**src/rtl/serial_adder_pkg.sv**
```systemverilog
// Shared definitions for the bit-serial adder: FSM state encodings and default width.
// Latency: n/a (package only).
// Backpressure: n/a (package only).
package serial_adder_pkg;

    localparam int DEF_WIDTH = 8;

    // 2'd3 is never entered by design; the controller falls back to IDLE if it is.
    typedef enum logic [1:0] {
        ST_IDLE = 2'd0,
        ST_RUN  = 2'd1,
        ST_DONE = 2'd2
    } state_t;

endpackage

```
**src/rtl/full_adder.sv**
```systemverilog
// Single-bit full adder stage used by the serial adder, one bit per clock.
// Latency: purely combinational, zero cycles.
// Backpressure: none; output follows inputs.
module full_adder (
    input  logic in1,
    input  logic in2,
    input  logic cin,
    output logic sum,
    output logic cout
);

    logic half;

    // Sum and carry of one bit position
    always_comb begin
        half = in1 ^ in2;
        sum  = half ^ cin;
        cout = (in1 & in2) | (cin & half);
    end

endmodule

```
**src/rtl/serial_adder_ctrl.sv**
```systemverilog
// Bit-serial WIDTH-bit adder: latches a, b, cin on start and adds LSB first through one full_adder.
// Latency: done pulses WIDTH cycles after start is accepted; one add per WIDTH+2 cycles at most.
// Backpressure: start is only sampled in IDLE; requests while busy or done are dropped, not queued.
module serial_adder_ctrl
    import serial_adder_pkg::*;
#(
    parameter int WIDTH = DEF_WIDTH
) (
    input  logic             sys_clk,
    input  logic             sys_rst_n,
    input  logic             start,
    input  logic [WIDTH-1:0] a,
    input  logic [WIDTH-1:0] b,
    input  logic             cin,
    output logic             busy,
    output logic             done,
    output logic [WIDTH-1:0] sum,
    output logic             cout
);

    localparam int CNT_W = $clog2(WIDTH + 1);

    state_t           state_q;
    state_t           state_d;

    logic [WIDTH-1:0] a_sr;
    logic [WIDTH-1:0] b_sr;
    // Holds the WIDTH-1 finished bits; the last bit comes straight from the adder.
    logic [WIDTH-2:0] sum_sr;
    logic [WIDTH-1:0] sum_nxt;
    logic             c_reg;
    logic [CNT_W-1:0] cnt;
    logic             last_bit;

    logic             fa_sum;
    logic             fa_cout;

    full_adder u_fa (
        .in1  (a_sr[0]),
        .in2  (b_sr[0]),
        .cin  (c_reg),
        .sum  (fa_sum),
        .cout (fa_cout)
    );

    assign last_bit = (cnt == CNT_W'(WIDTH - 1));
    assign sum_nxt  = {fa_sum, sum_sr};

    // Outputs decode directly from the state register, so nothing combinational reaches them from inputs
    assign busy = (state_q == ST_RUN);
    assign done = (state_q == ST_DONE);

    // State register
    always_ff @(posedge sys_clk) begin
        if (!sys_rst_n) begin
            state_q <= ST_IDLE;
        end else begin
            state_q <= state_d;
        end
    end

    // Next-state logic
    always_comb begin
        state_d = state_q;
        case (state_q)
            ST_IDLE: if (start)    state_d = ST_RUN;
            ST_RUN:  if (last_bit) state_d = ST_DONE;
            ST_DONE:               state_d = ST_IDLE;
            default:               state_d = ST_IDLE;
        endcase
    end

    // Operand capture, serial shifting, carry chain and result registers
    always_ff @(posedge sys_clk) begin
        if (!sys_rst_n) begin
            a_sr   <= '0;
            b_sr   <= '0;
            sum_sr <= '0;
            c_reg  <= 1'b0;
            cnt    <= '0;
            sum    <= '0;
            cout   <= 1'b0;
        end else begin
            case (state_q)
                ST_IDLE: begin
                    if (start) begin
                        a_sr  <= a;
                        b_sr  <= b;
                        c_reg <= cin;
                        cnt   <= '0;
                    end
                end
                ST_RUN: begin
                    a_sr   <= a_sr >> 1;
                    b_sr   <= b_sr >> 1;
                    sum_sr <= sum_nxt[WIDTH-1:1];
                    c_reg  <= fa_cout;
                    cnt    <= cnt + 1'b1;
                    if (last_bit) begin
                        sum  <= sum_nxt;
                        cout <= fa_cout;
                    end
                end
                default: ;
            endcase
        end
    end

endmodule

```
**config.mk**
```make
export PLATFORM = asap7
export DESIGN_NAME = serial_adder_ctrl
export DESIGN_NICKNAME = d
export VERILOG_FILES = /design/src/rtl/serial_adder_pkg.sv /design/src/rtl/full_adder.sv /design/src/rtl/serial_adder_ctrl.sv
export SDC_FILE = /design/constraint.sdc
export NUM_CORES = 1
export LEC_CHECK = 0
export BUFFER_PORTS_ARGS = -buffer_cell BUFx2_ASAP7_75t_R
export CAP_MARGIN = 30
export CORE_MARGIN = 1.2
export CORE_UTILIZATION = 30
export CORNER = TC
export DETAILED_ROUTE_END_ITERATION = 6
export GPL_ROUTABILITY_DRIVEN = 0
export PLACE_DENSITY = 0.53
export SETUP_SLACK_MARGIN = 10.0
export SLEW_MARGIN = 0
export SYNTH_ARGS = -nofsm -noshare
export SYNTH_HDL_FRONTEND = slang
export SYNTH_HIERARCHICAL = 1
export SYNTH_MINIMUM_KEEP_SIZE = 0
export SYNTH_SLANG_ARGS = --single-unit
```
**constraint.sdc**
```tcl
# times in ps, capacitances in fF
create_clock -name sys_clk -period 270 [get_ports sys_clk]
set_input_delay 81 -clock sys_clk [delete_from_list [all_inputs] [get_ports sys_clk]]
set_output_delay 81 -clock sys_clk [all_outputs]
set_load 2 [all_outputs]
```
==> results.json, run 1 <==
{
  "rsz0062_at_grt": "true",
  "io_buffers": 30,
  "area_growth_syn_to_layout_pct": 21.23,
  "internal_cell_power_uw": 251.2,
  "dieArea_um2": 136.4,
  "maxCapViolations": 0,
  "synth_area_leader_cell": "DFFHQNx1",
  "num_vias": 1724,
  "power_density_mw_per_mm2": 10780,
  "numCtsBuffers": 5,
  "syn-num-nets": 221,
  "power_frac_seq": 0.554,
  "ir_worst_vdd_v": 0.002346,
  "start_util": 0.3138,
  "netlist_top_cells_area": "DFFHQNx1, OA211x2, AO21x1",
  "grt_first_pass_wirelength_um": 750,
  "summed_instance_area_of_the_synthesized_netlist_um2": 25.82,
  "status": "finished clean",
  "finalHoldViolations": 0,
  "drt_pre_antenna_iters": 4,
  "worstSetupPathType": "reg2out",
  "clock.fmax_mhz": 3752,
  "design_area_um2": 31.30,
  "register_bit_count_reported_by_yosys": 39,
  "synth_flop_cell": "DFFHQNx1",
  "dpl_worst_slack_ps": 23.83,
  "antenna_cell_count": 0,
  "worst_slew_margin_rel": 0.6322,
  "synth_most_common_cell": "DFFHQNx1",
  "timing.hold.worst_path_depth": 3,
  "filler_cells_inserted": 433,
  "combinationalPowerShare": 0.162,
  "detail_route.wl_per_cell_um": 1.467,
  "critPathCaptureType": "output port",
  "clockRootBuffer": "BUFx2",
  "sequential_to_total_area_share_from_yosys_stat": 0.4404,
  "syn_avg_cell_area_um2": 0.1291,
  "finalWirelength_um": 449,
  "drtIter0Drc": 80,
  "die_x_um": 11.68,
  "power_frac_clock": 0.284,
  "first_global_vias": 1696,
  "worstSkewPairLatency_ps": 53,
  "global_route.usage.total": 0.04262,
  "netlist.area_leader.share": 0.4404,
  "maxSlewViolCount": 0,
  "clock_pin_transition_on_the_worst_setup_and_hold_timing_paths_ps": 36,
  "grt_max_degree": 40,
  "worstMarginPinSlew_ps": 117.7,
  "cts_sinks": 39,
  "rows": 33,
  "route.detailed.vias_per_inst": 5.634,
  "synthesis.yosys.warnings": 33,
  "synth.distinct_cells": 23,
  "placeableCoreArea_um2": 82.27,
  "power_switching_uw": 86.26,
  "setup_crit_start_kind": "flop",
  "required_worst_endpoint_ps": 189,
  "cts_hold_buf": 0,
  "cts_max_path_buffers": 2,
  "skew_ps": 4.418,
  "final_period_minus_worst_setup_slack_ps": 266.5,
  "layout-drive-gt1-share": 0.4333,
  "min-delay-path-class": "in2reg",
  "final_net_count": 261,
  "synthesis.instances": 200,
  "worstRegToRegCells": 6,
  "report.power.total_uw": 337.5,
  "postSynth.asyncResetShare": 0,
  "final_ws_setup_ps": 3.468,
  "final_cycle_utilization_of_the_critical_path": 0.9872,
  "hpwl_um": 305.3,
  "p_sw_frac": 0.2556,
  "arrival_ps": 186,
  "h-tree-depth": 2,
  "dpl-instance-area_um2": 29.41,
  "finalSetupViolCount": 0,
  "chipHeight_um": 11.68,
  "synthTopCellsByCount": "DFFHQNx1, OA211x2, AO21x1",
  "leakagePower_nw": 28.54,
  "drc": 0,
  "tritoncts_clock_tree": "built",
  "design.portCount": 31,
  "drt.antenna.violating_nets": 0,
  "reg_top3": "a_sr x8, b_sr x8, sum x8",
  "critical_path_peak_fanout": 3,
  "grt.overflow.total": 0
}
layout make-up:
cell class                      instances  area (µm²)  share of cell area
Clock buffer                            7      0.6853             0.02189
Inverter                               26       1.239             0.03959
Multi-Input combinational cell        121       12.07              0.3857
Sequential cell                        39       11.39              0.3638
Tap cell                               66       1.925             0.06148
Timing Repair Buffer                   47       3.995              0.1276
cell usage in the layout (no fill, tap or decap):
cell and count:
NOR2x1 17, NAND2x2 2, NOR2x2 1, NAND2x1 15, AND2x2 3, OA21x2 5
INVx1 22, OR3x1 12, INVx3 3, OA211x2 31, OR2x2 1, AOI21x1 1
INVx2 1, BUFx3 14, DFFHQNx1 38, AND3x1 4, DFFHQNx2 1, FAx1 1
BUFx10 1, BUFx6f 5, AO21x1 23, BUFx2 33, BUFx4f 1, OAI21x1 2
AND2x4 2, OR4x1 1
path summary, 6_finish.rpt:
check             slack (ps)       start  endpoint
setup / recovery           3  state_q[1]      done
hold reg to reg           64      cnt[2]    cnt[2]
hold / removal            60        b[7]   b_sr[7]
setup reg to reg           5  state_q[0]    sum[6]
power by group through the flow:
stage          sequential (mW)  combinational, mW  clock, mW
5_1_grt                  0.187             0.0580      0.103
4_1_cts                  0.187             0.0541     0.0974
3_3_place_gp             0.195             0.0507          0
2_1_floorplan            0.194             0.0437          0
3_5_place_dp             0.195             0.0508          0
6_report                 0.187             0.0545     0.0960
cell families (layout without fill, tap and decap cells):
logic type,count (synthesis),in the layout,synth area share
buffers and inverters,40,80,0.09656
AND/OR/NAND/NOR,58,58,0.2038
flip-flops,39,39,0.4404
AO/OA/AOI/OAI,62,62,0.2513
adder cells (fa/ha/maj),1,1,0.007905
worst max-delay path, cell delays in order, from the launching register on:
cell      delay (ps)
DFFHQNx1          71
INVx1             23
AND2x4            23
BUFx6f            15
routing by layer:
| metal | vias up | share of wire | track usage | wire [µm] |
|---|---|---|---|---|
| M1 | 747 | - | - | - |
| M2 | 885 | 0.44 | 0.09428 | 199 |
| M3 | 69 | 0.44 | 0.07813 | 197 |
| M4 | 23 | 0.062 | 0.01500 | 28 |
| M5 | 0 | 0.053 | 0.02185 | 24 |
| M6 | 0 | 0 | 0 | 0 |
| M7 | - | 0 | 0 | 0 |
metrics by stage:
stage	instances	TNS, ps	hold slack, ps	utilization
6_report	306	0	59.54	0.3805
5_1_grt	306	-7.302	55.04	0.3805
4_1_cts	302	0	57.49	0.3746
3_5_place_dp	289	0	67.44	0.3574
3_3_place_gp	289	0	67.99	0.3574
2_1_floorplan	200	0	64.07	-
what timing repair did:
item | in CTS | in global routing
gates cloned | 0 | 1
pin swaps | 2 | 10
gates resized for setup | 5 | 5
setup endpoints to repair | 2 | 12
setup buffers | 6 | 3
Note: power is estimated with default switching activity, not from simulation.
==> run 2, diff against run 1 <==
--- a/config.mk
+++ b/config.mk
@@ -5,6 +5,7 @@
 export SDC_FILE = /design/constraint.sdc
 export NUM_CORES = 1
 export LEC_CHECK = 0
+export ABC_AREA = 1
 export BUFFER_PORTS_ARGS = -buffer_cell BUFx2_ASAP7_75t_R
 export CAP_MARGIN = 30
 export CORE_MARGIN = 1.2
==> results.json, run 2 <==
{
  "summed_instance_area_of_the_synthesized_netlist_um2": 30.37,
  "syn-num-nets": 251,
  "power_density_mw_per_mm2": 10210,
  "tritoncts_clock_tree": "built",
  "required_worst_endpoint_ps": 189,
  "synthesis.yosys.warnings": 33,
  "min-delay-path-class": "in2reg",
  "clockRootBuffer": "BUFx2",
  "finalWirelength_um": 465,
  "wire_length_on_m2_um": 196,
  "synth_most_common_cell": "AOI21x1",
  "status": "finished clean",
  "drc": 0,
  "filler_cells_inserted": 491,
  "critical-path-top-delay-family": "flip-flops",
  "io_buffers": 30,
  "final_net_count": 285,
  "leakagePower_nw": 27.87,
  "numCtsBuffers": 5,
  "synthTopCellsByCount": "AOI21x1, DFFHQNx1, INVx1",
  "drtIter0Drc": 37,
  "timing.critical_path.cells": "INVx4 > NOR2x1 > BUFx3",
  "netlist.area_leader.share": 0.3745,
  "worstMarginPinSlew_ps": 105.7,
  "netlist_top_cells_area": "DFFHQNx1, AOI21x1, OAI21x1",
  "worstSetupPathType": "reg2out",
  "finalSetupViolCount": 0,
  "num_vias": 1867,
  "internal_cell_power_uw": 246.7,
  "grt_max_degree": 21,
  "power_frac_clock": 0.281,
  "final_period_minus_worst_setup_slack_ps": 264.5,
  "clock.fmax_mhz": 3781,
  "setup_crit_start_kind": "flop",
  "worstRegToRegCells": 6,
  "skew_ps": 5.216,
  "fin_hold_ws_ps": 41.87,
  "detail_route.wl_per_cell_um": 1.380,
  "r2r_end": "b_sr[3]",
  "cts_hold_buf": 0,
  "maxUsedRoutingLayer": "M5",
  "ff_latch_area_um2": 11.40,
  "worst_path_largest_cell_delay_ps": 84,
  "final_cycle_utilization_of_the_critical_path": 0.9796,
  "end_of_the_worst_hold_path": "a_sr[5]",
  "postLayoutCoreUtil": 0.3580,
  "cts_max_path_buffers": 2,
  "placeableCoreArea_um2": 97.10,
  "critical_path_buf_inv_count": 2,
  "start_util": 0.3128,
  "first_global_vias": 1790,
  "syn_avg_cell_area_um2": 0.1320,
  "die_x_um": 12.46,
  "worst_slew_margin_rel": 0.6696,
  "reg_top3": "a_sr x8, b_sr x8, sum x8",
  "design.portCount": 31,
  "arrival_ps": 184,
  "chipHeight_um": 12.46,
  "power_switching_uw": 108.2,
  "crit_reg_reg_startpoint": "state_q[0]",
  "combinationalPowerShare": 0.194,
  "drt_pre_antenna_iters": 2,
  "route.detailed.vias_per_inst": 5.540,
  "synth_flop_cell": "DFFHQNx1",
  "postSynth.asyncResetShare": 0,
  "hpwl_um": 357.7,
  "mostFrequentLayoutCells": "AOI21x1, INVx1, DFFHQNx1",
  "power_frac_seq": 0.526,
  "synth.distinct_cells": 22,
  "detailroute.wirelength.m4_um": 33,
  "drt.antenna.violating_nets": 0,
  "synthesis.instances": 230,
  "critical_path_peak_fanout": 5,
  "critPathCaptureType": "output port",
  "grt.overflow.total": 0,
  "maxSlewViolCount": 0,
  "cts_sinks": 39,
  "synth_area_leader_cell": "DFFHQNx1",
  "antenna_cell_count": 0,
  "dieArea_um2": 155.3,
  "multiInputGateArea_um2": 15.05,
  "rsz0062_at_grt": "true",
  "p_sw_frac": 0.3049,
  "clock_pin_transition_on_the_worst_setup_and_hold_timing_paths_ps": 39,
  "timing.critical_path.slowest_stage_cell": "DFFHQNx2",
  "maxCapViolations": 0,
  "finalHoldViolations": 0,
  "timing.hold.worst_path_depth": 3,
  "sequential_to_total_area_share_from_yosys_stat": 0.3745,
  "worstSkewPairLatency_ps": 54,
  "h-tree-depth": 2,
  "worst_r2r_setup_slack_ps": 19,
  "global_route.usage.total": 0.03912,
  "register_bit_count_reported_by_yosys": 39,
  "layout-drive-gt1-share": 0.3019,
  "report.power.total_uw": 354.9,
  "m3RoutedLength_um": 208,
  "worstHoldStart": "a[5]",
  "ir_worst_vdd_v": 0.002367,
  "rows": 36,
  "grt_first_pass_wirelength_um": 781,
  "layout.cells.most_common": "AOI21x1",
  "area_growth_syn_to_layout_pct": 14.45
}
-- run 2: layout make-up --
cell class,instances,area share
Multi-Input combinational cell,135,0.4329
Sequential cell,39,0.3280
Timing Repair Buffer,43,0.1040
Tap cell,72,0.06040
Inverter,40,0.05327
Clock buffer,6,0.01636
Clock inverter,2,0.005034
-- run 2: worst max path at each step --
stage / start / to / slack [ps] / depth (start not counted)
after global placement: state_q[0] / b_sr[2] / 39 / 5
after CTS: state_q[0] / done / 3 / 3
final: state_q[0] / done / 6 / 3
after floorplan: state_q[1] / busy / 46 / 3
after global routing: state_q[0] / done / -3 / 3
after detailed placement: state_q[0] / b_sr[2] / 36 / 5
-- run 2: kinds of logic after synthesis --
group	after synthesis	share of synthesized area
and+or+nand+nor	43	0.1474
adders and majority gates	1	0.006721
buffers and inverters	56	0.1320
AOI/OAI and AO/OA	91	0.3394
DFF	39	0.3745
-- run 2: per-layer routing --
layer,vias up,track usage
M7,-,0
M6,0,0
M5,0,0.01774
M4,21,0.01668
M3,48,0.07439
M2,995,0.08329
M1,803,-
-- run 2: power groups by stage --
| stage | logic (mW) | registers [mW] | clock network (mW) |
|---|---|---|---|
| 2_1_floorplan | 0.0631 | 0.194 | 0 |
| 3_3_place_gp | 0.0675 | 0.194 | 0 |
| 3_5_place_dp | 0.0678 | 0.194 | 0 |
| 4_1_cts | 0.0690 | 0.187 | 0.102 |
| 5_1_grt | 0.0729 | 0.187 | 0.107 |
| 6_report | 0.0687 | 0.187 | 0.0996 |
-- run 2: metrics by stage --
step	setup TNS, ps	std cells	worst slack, ps	area, µm²
4_1_cts	0	337	2.937	34.66
5_1_grt	-2.503	337	-2.503	34.76
6_report	0	337	5.502	34.76
2_1_floorplan	0	230	46.35	30.37
3_5_place_dp	0	326	36.47	33.55
3_3_place_gp	0	326	38.65	33.55
-- run 2: what timing repair did --
action                                  4_1_cts  5_1_grt
setup buffers                                 3        0
endpoints found under the setup margin        2        5
gates resized for setup                       4        3
endpoints found under the hold margin         0        0
-- run 2: worst min-delay path: cells and delay by family --
kind,cells,cell delay [ps]
AO/OA/AOI/OAI,2,20
buffers and inverters,1,16
==> run 3, diff against run 2 <==
--- a/config.mk
+++ b/config.mk
@@ -5,7 +5,6 @@
 export SDC_FILE = /design/constraint.sdc
 export NUM_CORES = 1
 export LEC_CHECK = 0
-export ABC_AREA = 1
 export BUFFER_PORTS_ARGS = -buffer_cell BUFx2_ASAP7_75t_R
 export CAP_MARGIN = 30
 export CORE_MARGIN = 1.2
@@ -14,7 +13,6 @@
 export DETAILED_ROUTE_END_ITERATION = 6
 export GPL_ROUTABILITY_DRIVEN = 0
 export PLACE_DENSITY = 0.53
-export SETUP_SLACK_MARGIN = 10.0
 export SLEW_MARGIN = 0
 export SYNTH_ARGS = -nofsm -noshare
 export SYNTH_HDL_FRONTEND = slang
==> results.json, run 3 (synthesized netlist as in run 1, its figures left out) <==
{
  "status": "finished clean",
  "tritoncts_clock_tree": "built",
  "cts_max_path_buffers": 2,
  "worstRegToRegCells": 6,
  "placeableCoreArea_um2": 82.27,
  "finalHoldViolations": 0,
  "worstSetupPathType": "reg2out",
  "power_density_mw_per_mm2": 10940,
  "area_growth_syn_to_layout_pct": 19.20,
  "rows": 33,
  "wire_length_on_m2_um": 195,
  "maxCapViolations": 0,
  "skew_ps": 4.332,
  "end_of_the_worst_hold_path": "b_sr[7]",
  "route.detailed.vias_per_inst": 5.656,
  "finalWirelength_um": 442,
  "global_route.usage.total": 0.04241,
  "grt_first_pass_wirelength_um": 745,
  "min-delay-path-class": "in2reg",
  "worstMarginPinSlew_ps": 117.0,
  "worstSkewPairLatency_ps": 53,
  "drt_pre_antenna_iters": 4,
  "clock.fmax_mhz": 3754,
  "layout.cells.most_common": "DFFHQNx1",
  "h-tree-depth": 2,
  "dpl-instance-area_um2": 29.41,
  "drc": 0,
  "worstHoldStart": "b[7]",
  "worst_r2r_setup_slack_ps": 8,
  "timing.critical_path.cells": "BUFx6f > AND2x2 > BUFx6f",
  "critical_path_peak_fanout": 2,
  "required_worst_endpoint_ps": 189,
  "drt.antenna.violating_nets": 0,
  "first_global_vias": 1691,
  "filler_cells_inserted": 439,
  "layout-drive-gt1-share": 0.4195,
  "setup_crit_start_kind": "flop",
  "critPathCaptureType": "output port",
  "grt.overflow.total": 0,
  "r2r_end": "sum[6]",
  "design_area_um2": 30.78,
  "timing.critical_path.slowest_stage_cell": "DFFHQNx2",
  "design.portCount": 31,
  "die_x_um": 11.68,
  "drtIter0Drc": 78,
  "clock_pin_transition_on_the_worst_setup_and_hold_timing_paths_ps": 36,
  "final_period_minus_worst_setup_slack_ps": 266.4,
  "dieArea_um2": 136.4,
  "tns_ps": 0,
  "ir_worst_vdd_v": 0.002373,
  "worst_path_largest_cell_delay_ps": 73,
  "start_util": 0.3138,
  "io_buffers": 30,
  "final_ws_setup_ps": 3.594,
  "numCtsBuffers": 5,
  "timing.hold.worst_path_depth": 3,
  "maxSlewViolCount": 0,
  "worst_slew_margin_rel": 0.6344,
  "final_net_count": 257,
  "critical-path-top-delay-family": "flip-flops",
  "m3RoutedLength_um": 196,
  "maxUsedRoutingLayer": "M5",
  "num_vias": 1708,
  "hpwl_um": 305.3,
  "detail_route.wl_per_cell_um": 1.464,
  "final_cycle_utilization_of_the_critical_path": 0.9867,
  "clockRootBuffer": "BUFx2",
  "arrival_ps": 185,
  "chipHeight_um": 11.68,
  "timing.critical_path.mode_cell": "BUFx6f",
  "critical_path_buf_inv_count": 2,
  "leakagePower_nw": 27.44,
  "crit_reg_reg_startpoint": "state_q[0]",
  "detailroute.wirelength.m4_um": 26,
  "mostFrequentLayoutCells": "DFFHQNx1, BUFx2, OA211x2",
  "grt_max_degree": 40,
  "reg_top3": "a_sr x8, b_sr x8, sum x8",
  "cts_sinks": 39,
  "antenna_cell_count": 0,
  "rsz0062_at_grt": "true",
  "dpl_worst_slack_ps": 23.83,
  "finalSetupViolCount": 0
}
run 3: cell types whose count changed in the layout (fill, tap and decap cells not counted), moves of 3 or more:
cell,change
AO21x1,+21
OR3x1,+12
OAI21x1,-24
AOI21x1,-40
OA211x2,+31
NAND3x1,-9
INVx1,-15
NOR2x1,-6
NAND2x1,+11
OA21x2,-16
AND2x2,+3
run 3: worst max-delay path by stage:
stage / startpoint / endpoint / cells after the start
final: state_q[0] / done / 3
after detailed placement: state_q[0] / busy / 4
after global placement: state_q[0] / busy / 4
after floorplan: state_q[0] / busy / 5
after global routing: state_q[1] / done / 3
after CTS: state_q[0] / busy / 4
run 3: cell type report:
type,count,area [µm²],share of cell area
clock buffers,7,0.6853,0.02226
inverters,26,1.239,0.04027
multi-input cells,121,11.96,0.3884
flip-flops and latches,39,11.39,0.3700
well taps,66,1.925,0.06253
repair buffers,43,3.587,0.1165
run 3: stage by stage:
| stage | util | hold WS, ps | total power [mW] | std cells |
|---|---|---|---|---|
| after floorplan | - | 64.07 | 0.2373 | 200 |
| after global placement | 0.3574 | 67.99 | 0.2456 | 289 |
| after detailed placement | 0.3574 | 67.44 | 0.2454 | 289 |
| after CTS | 0.3721 | 57.49 | 0.3380 | 301 |
| after global routing | 0.3741 | 55.05 | 0.3475 | 302 |
| final | 0.3741 | 59.64 | 0.3367 | 302 |
run 3: what timing repair did:
action / CTS / global route
setup buffers: 5 / 1
hold buffers: 0 / 0
gates cloned: 0 / 0
pin swaps: 1 / 0
gates resized for setup: 3 / 2
setup endpoints to repair: 2 / 2
run 3: routing by layer:
| metal | track usage | vias up |
|---|---|---|
| M7 | 0 | - |
| M6 | 0 | 0 |
| M5 | 0.02185 | 0 |
| M4 | 0.01471 | 21 |
| M3 | 0.07746 | 73 |
| M2 | 0.09428 | 875 |
| M1 | - | 739 |
run 3: worst min-delay path, stage by stage:
cell and delay, ps:
BUFx2 15, AND3x1 14, OA21x2 22
run 3: where the power goes:
part | switching, mW | leakage (nW) | internal [mW] | total, mW
Sequential | 0.00630 | 8.77 | 0.181 | 0.187
Clock | 0.0549 | 0.784 | 0.0411 | 0.0960
Combinational | 0.0249 | 17.9 | 0.0287 | 0.0537
Total | 0.0861 | 27.4 | 0.251 | 0.337
